--- src/rtl/algo_2rw_b740_req_sched.sv ---
`default_nettype none
// ============================================================================
// algo_2rw_b740_req_sched : two-port request scheduler for a 2RW memory wrapper
//   with same-address hazard serialization and credit-based response FIFOs.
// Revision : 1.0
// ============================================================================
module algo_2rw_b740_req_sched #(
    parameter int WIDTH    = 32,
    parameter int BITADDR  = 13,
    parameter int REQDEPTH = 4,
    parameter int BITREQD  = 2,
    parameter int RSPDEPTH = 4,
    parameter int BITRSPD  = 2,
    parameter int RDLAT    = 1
) (
    input  logic                 clk,
    input  logic                 rst,
    input  logic [1:0]           req_vld,
    output logic [1:0]           req_rdy,
    input  logic [1:0]           req_wr,
    input  logic [2*BITADDR-1:0] req_addr,
    input  logic [2*WIDTH-1:0]   req_din,
    input  logic [2*WIDTH-1:0]   req_bw,
    output logic [1:0]           rw_read,
    output logic [1:0]           rw_write,
    output logic [2*BITADDR-1:0] rw_addr,
    output logic [2*WIDTH-1:0]   rw_din,
    output logic [2*WIDTH-1:0]   rw_bw,
    input  logic [1:0]           rw_vld,
    input  logic [2*WIDTH-1:0]   rw_dout,
    output logic [1:0]           rsp_vld,
    input  logic [1:0]           rsp_rdy,
    output logic [2*WIDTH-1:0]   rsp_dout
);

    localparam int ENTW = 1 + BITADDR + 2 * WIDTH;
    localparam int DRW  = (RDLAT > 0) ? $clog2(RDLAT + 1) : 1;
    localparam logic [DRW-1:0]     DRAIN_INIT = RDLAT[DRW-1:0];
    localparam logic [BITRSPD+1:0] RSP_LIMIT  = RSPDEPTH[BITRSPD+1:0];

    logic [DRW-1:0]          drain_cnt;
    logic                    drain_done;
    logic                    draining;
    logic                    rr;
    logic                    conflict;
    logic [1:0]              eligible;
    logic [1:0]              head_wr;
    logic [1:0][BITADDR-1:0] head_addr;
    logic [1:0]              issue;

    // Returns still in the wrapper pipe at reset time arrive during the drain and are dropped.
    assign draining = (drain_cnt != '0);

    always_ff @(posedge clk) begin
        if (!rst) begin
            drain_cnt  <= DRAIN_INIT;
            drain_done <= 1'b0;
        end else begin
            if (draining) begin
                drain_cnt <= drain_cnt - DRW'(1);
            end
            drain_done <= !draining;
        end
    end

    always_comb begin
        conflict = eligible[0] && eligible[1] &&
                   (head_addr[0] == head_addr[1]) && (head_wr[0] || head_wr[1]);
        issue = eligible;
        if (conflict) begin
            issue = rr ? 2'b10 : 2'b01;
        end
    end

    always_ff @(posedge clk) begin
        if (!rst) begin
            rr <= 1'b0;
        end else if (conflict) begin
            rr <= ~rr;
        end
    end

    for (genvar p = 0; p < 2; p++) begin : g_port
        logic [ENTW-1:0]    req_mem [REQDEPTH];
        logic [BITREQD:0]   req_wp;
        logic [BITREQD:0]   req_rp;
        logic [BITREQD:0]   req_cnt;
        logic [ENTW-1:0]    head;
        logic               req_push;
        logic               req_nonempty;
        logic [WIDTH-1:0]   rsp_mem [RSPDEPTH];
        logic [BITRSPD:0]   rsp_wp;
        logic [BITRSPD:0]   rsp_rp;
        logic [BITRSPD:0]   rsp_cnt;
        logic [BITRSPD:0]   inflight;
        logic [BITRSPD+1:0] credit_used;
        logic               rsp_nonempty;
        logic               rsp_push;
        logic               rsp_pop;
        logic               rd_issue;
        logic               rd_q;
        logic               wr_q;
        logic [BITADDR-1:0] addr_q;
        logic [WIDTH-1:0]   din_q;
        logic [WIDTH-1:0]   bw_q;

        assign req_cnt      = req_wp - req_rp;
        assign req_nonempty = (req_cnt != '0);
        assign req_rdy[p]   = drain_done && !req_cnt[BITREQD];
        assign req_push     = req_vld[p] && req_rdy[p];
        assign head         = req_mem[req_rp[BITREQD-1:0]];
        assign head_wr[p]   = head[ENTW-1];
        assign head_addr[p] = head[ENTW-2 -: BITADDR];

        // A read may only issue if its response is guaranteed a slot in the response FIFO.
        assign credit_used  = {1'b0, inflight} + {1'b0, rsp_cnt};
        assign eligible[p]  = req_nonempty && (head_wr[p] || (credit_used < RSP_LIMIT));
        assign rd_issue     = issue[p] && !head_wr[p];

        always_ff @(posedge clk) begin
            if (req_push) begin
                req_mem[req_wp[BITREQD-1:0]] <= {req_wr[p], req_addr[p*BITADDR +: BITADDR],
                                                 req_din[p*WIDTH +: WIDTH], req_bw[p*WIDTH +: WIDTH]};
            end
        end

        always_ff @(posedge clk) begin
            if (!rst) begin
                req_wp <= '0;
                req_rp <= '0;
            end else begin
                if (req_push) req_wp <= req_wp + 1'b1;
                if (issue[p]) req_rp <= req_rp + 1'b1;
            end
        end

        always_ff @(posedge clk) begin
            if (!rst) begin
                rd_q   <= 1'b0;
                wr_q   <= 1'b0;
                addr_q <= '0;
                din_q  <= '0;
                bw_q   <= '0;
            end else begin
                rd_q <= rd_issue;
                wr_q <= issue[p] && head_wr[p];
                if (issue[p]) begin
                    addr_q <= head[ENTW-2 -: BITADDR];
                    din_q  <= head_wr[p] ? head[2*WIDTH-1 -: WIDTH] : '0;
                    bw_q   <= head_wr[p] ? head[WIDTH-1:0] : '0;
                end
            end
        end

        assign rw_read[p]                    = rd_q;
        assign rw_write[p]                   = wr_q;
        assign rw_addr[p*BITADDR +: BITADDR] = addr_q;
        assign rw_din[p*WIDTH +: WIDTH]      = din_q;
        assign rw_bw[p*WIDTH +: WIDTH]       = bw_q;

        assign rsp_cnt      = rsp_wp - rsp_rp;
        assign rsp_nonempty = (rsp_cnt != '0);
        assign rsp_push     = rw_vld[p] && !draining;
        assign rsp_pop      = rsp_nonempty && rsp_rdy[p];
        assign rsp_vld[p]   = rsp_nonempty;
        assign rsp_dout[p*WIDTH +: WIDTH] = rsp_nonempty ? rsp_mem[rsp_rp[BITRSPD-1:0]] : '0;

        always_ff @(posedge clk) begin
            if (rsp_push) begin
                rsp_mem[rsp_wp[BITRSPD-1:0]] <= rw_dout[p*WIDTH +: WIDTH];
            end
        end

        always_ff @(posedge clk) begin
            if (!rst) begin
                rsp_wp   <= '0;
                rsp_rp   <= '0;
                inflight <= '0;
            end else begin
                if (rsp_push) rsp_wp <= rsp_wp + 1'b1;
                if (rsp_pop)  rsp_rp <= rsp_rp + 1'b1;
                if (rd_issue && !rsp_push) begin
                    inflight <= inflight + 1'b1;
                end else if (!rd_issue && rsp_push) begin
                    inflight <= inflight - 1'b1;
                end
            end
        end
    end

endmodule
`default_nettype wire

--- config.mk ---
export PLATFORM = asap7
export DESIGN_NAME = algo_2rw_b740_req_sched
export DESIGN_NICKNAME = d
export VERILOG_FILES = /design/src/rtl/algo_2rw_b740_req_sched.sv
export SDC_FILE = /design/constraint.sdc
export NUM_CORES = 1
export LEC_CHECK = 0
export BUFFER_PORTS_ARGS = -buffer_cell BUFx2_ASAP7_75t_R
export CAP_MARGIN = 30
export CORE_AREA = 2 2 35.9 36.1
export CORNER = TC
export DETAILED_ROUTE_END_ITERATION = 8
export DIE_AREA = 0 0 37.9 38.1
export PLACE_DENSITY = 0.81
export SYNTH_ARGS = -nofsm -noshare
export SYNTH_HDL_FRONTEND = slang
export SYNTH_SLANG_ARGS = --single-unit
--- constraint.sdc ---
# times in ps, capacitances in fF
create_clock -name clk -period 1060 [get_ports clk]
set_input_delay 0 -clock clk [delete_from_list [all_inputs] [get_ports clk]]
set_output_delay 0 -clock clk [all_outputs]
set_load 1 [all_outputs]
==> flow_metrics.env <==
export IMPL_fin_nets=7236
export IMPL_grt_pass1_vias=45700
export IMPL_syn_avg_cell_area_sq_um=0.130
export IMPL_synth_distinct_cells=39
export IMPL_violations="max-slew violations"
export IMPL_vias_per_cell=7.08
export IMPL_synth_seq_cells=1079
export IMPL_leakage_uw=0.752
export IMPL_io_pins=454
export IMPL_clk_latency_ps=113
export IMPL_place_gp_congestion=0.549
export IMPL_cts_buffers=56
export IMPL_start_kind="flop"
export IMPL_ys_seq_area_share_pct=46.1
export IMPL_antenna_left=0
export IMPL_post_route_period_util_pct=81.7
export IMPL_clk_pin_slew_ps=26
export IMPL_finalHoldViolCount=0
export IMPL_grt_max_degree=157
export IMPL_firstDrtPassIters=5
export IMPL_cts_setup_buffers=0
export IMPL_relSlewSlack_pct=-16.1
export IMPL_maxCapViolCount=0
export IMPL_clock_fmax_ghz=1.16
export IMPL_h_tree_depth=2
export IMPL_start_util_pct=59.8
export IMPL_cts_tree="done"
export IMPL_arrival_ps=957
export IMPL_setup_viol=0
export IMPL_fin_crit_ps=866
export IMPL_yosysWarnings=1
export IMPL_drive_above_1_share_pct=43.7
export IMPL_crit_type="reg -> reg"
export IMPL_drt_initial_drc_count=1188
export IMPL_die_w_um=37.9
export IMPL_core_region_area_sq_mm=0.00114
export IMPL_diodes=0
export IMPL_root_buffer="BUFx8"
export IMPL_die_h_um=38.1
export IMPL_syn_cell_area_sq_um=683
export IMPL_crit_fanout=92
export IMPL_required_ps=1152
export IMPL_hpwlAfterDp_mm=8.80
export IMPL_placed_cell_area_sq_um=702
export IMPL_clock_skew_ps=14.1
export IMPL_grtUsageTotal_pct=12.2
export IMPL_wirelength_mm=16.0
export IMPL_fp_dieArea_sq_mm=0.00144
export IMPL_synth_cells=5255
export IMPL_area_growth_pct=23.9
export IMPL_grt_pass1_wl_mm=23.5
export IMPL_pwr_density_cell_mw_per_mm2=5890
export IMPL_synth_nets=5487
export IMPL_status="finished, violations left"
export IMPL_end_kind="flop"
export IMPL_drc=0
export IMPL_ir_drop_mv=2.45
export IMPL_cts_resized=0
export IMPL_clockBufferDepth=3
export IMPL_grt_ovfl_total=0
export IMPL_hp_class="in -> reg"
export IMPL_maxSlewViolCount=113
export IMPL_grt_setup_unrepaired="false"
export IMPL_design_area_sq_um=846
export IMPL_rows=125
export IMPL_routedWlPerCell_um=2.18
export IMPL_hold_buffers=1157
export IMPL_cts_sinks=1079
export IMPL_vias=52200
export IMPL_worstMarginPinSlew_ps=372
export IMPL_tns_ps=0
export IMPL_io_buffer_count=453
## cell type report
type                       count  area [sq um]
fill                        4835           295
inverter                     389          17.1
sequential                  1079           315
tap                          313          9.13
multi-input combinational   3395           321
clock inverter                17          1.55
timing repair buffer        2083           158
clock buffer                  89          24.2
## registers in the layout, indices dropped and copies added (netlist names), named ones only
| name | flops |
|---|---|
| drain_cnt | 1 |
| drain_done | 1 |
| g_port.addr_q | 26 |
| g_port.bw_q | 64 |
| g_port.din_q | 64 |
| g_port.inflight | 6 |
| g_port.rd_q | 2 |
| g_port.req_mem | 624 |
| g_port.req_rp | 6 |
| g_port.req_wp | 6 |
| g_port.rsp_mem | 256 |
| g_port.rsp_rp | 6 |
| g_port.rsp_wp | 6 |
| g_port.wr_q | 2 |
| rr | 1 |
## placed cells by master (no fill, tap or decap), types with 15 or more instances in the layout
cell type	n
XNOR2x2	21
AND2x2	275
NOR2x1	908
BUFx16f	54
BUFx3	25
OA211x2	220
OA21x2	200
AO21x1	1138
INVx1	385
BUFx24	19
BUFx2	2036
NAND2x1	226
OAI22x1	122
OR3x1	20
AND3x1	27
DFFHQNx1	1073
OAI21x1	26
OR2x2	135
BUFx10	15
## routing by layer
metal / part of all wire, % / wire (um) / GRT usage [%] / vias to the layer above
M7: 0 / 0 / 0 / -
M6: 0.012 / 2 / 0 / 0
M5: 3.4 / 553 / 2.84 / 2
M4: 12 / 1920 / 3.68 / 450
M3: 50 / 8020 / 25.3 / 3420
M2: 35 / 5550 / 27.4 / 27600
M1: - / - / - / 20700
## where the power goes
| part | switching, uW | internal [uW] | leakage (uW) | total (uW) |
|---|---|---|---|---|
| clock | 428 | 489 | 0.0395 | 917 |
| combinational | 838 | 1170 | 0.471 | 2010 |
| sequential | 263 | 1800 | 0.242 | 2060 |
| total | 1530 | 3460 | 0.752 | 4990 |
## cells by family (layout without fill, tap and decap cells)
kind of cell	count (synthesis)	after routing	synth area share, %
buffers and inverters	781	2578	6.90
flip-flops	1079	1079	46.1
XOR/XNOR	35	35	0.822
adder cells (fa/ha/maj)	6	6	0.158
AO/OA/AOI/OAI	1737	1737	25.2
AND/OR/NAND/NOR	1617	1617	20.8
## worst paths after layout
| check | startpoint | endpoint | depth (start not counted) | slack (ps) |
|---|---|---|---|---|
| hold / removal | req_addr[7] | g_port[0].req_mem[3][71]$_DFFE_PP_ | 7 | 7 |
| setup / recovery | flop | g_port[0].bw_q[19]$_SDFFE_PN0P_ | 10 | 194 |
| hold reg to reg | g_port[1].din_q[2]$_SDFFE_PN0P_ | g_port[1].din_q[2]$_SDFFE_PN0P_ | 1 | 52 |
| setup reg to reg | flop | g_port[0].bw_q[19]$_SDFFE_PN0P_ | 10 | 194 |
## synthesized netlist by cell type (all sizes together)
cell type	number	area share [%]
AO22	1	0.019
OR5	1	0.017
OAI22	122	2.6
MAJ	2	0.038
AOI211	8	0.20
AOI21	4	0.068
NOR2	908	12
INV	389	2.5
OA33	1	0.021
AOI22	1	0.021
OR4	7	0.10
NAND3	3	0.070
AO221	2	0.043
OA211	220	3.8
NAND2	227	2.9
FA	4	0.12
AO222	1	0.026
AND5	1	0.017
OR3	20	0.26
AND2	275	3.5
OA21	200	3.0
OA221	1	0.034
OAI21	26	0.44
AO211	10	0.34
AND3	27	0.35
OR2	135	1.7
XNOR2	21	0.49
BUF	392	4.4
DFFHQN	1079	46
AO21	1139	15
XOR2	14	0.33
AND4	10	0.15
AOI221	1	0.030
NOR3	3	0.070
## per-stage QoR
stage	std cells	hold WS [ps]	setup WS [ps]	power [uW]	util, %
after global routing	7365	-0.533	214	5120	74.2
after detailed placement	5674	29.8	305	3900	61.5
final	7365	6.51	194	4990	74.2
after CTS	6937	-92.3	285	4910	71.1
after floorplan	5255	8.20	578	3650	-
after global placement	5669	29.5	287	3870	61.3
## worst max-delay path: stages (launching register included)
cell and delay (ps):
DFFHQNx3 128, BUFx6f 68, OA211x2 70, OR4x1 46, AO211x2 27, OR4x1 42, OR3x1 74, NAND2x1 111
OR3x1 47, BUFx6f 33, OAI22x1 31
No activity file was read; power rests on OpenSTA's default activity.
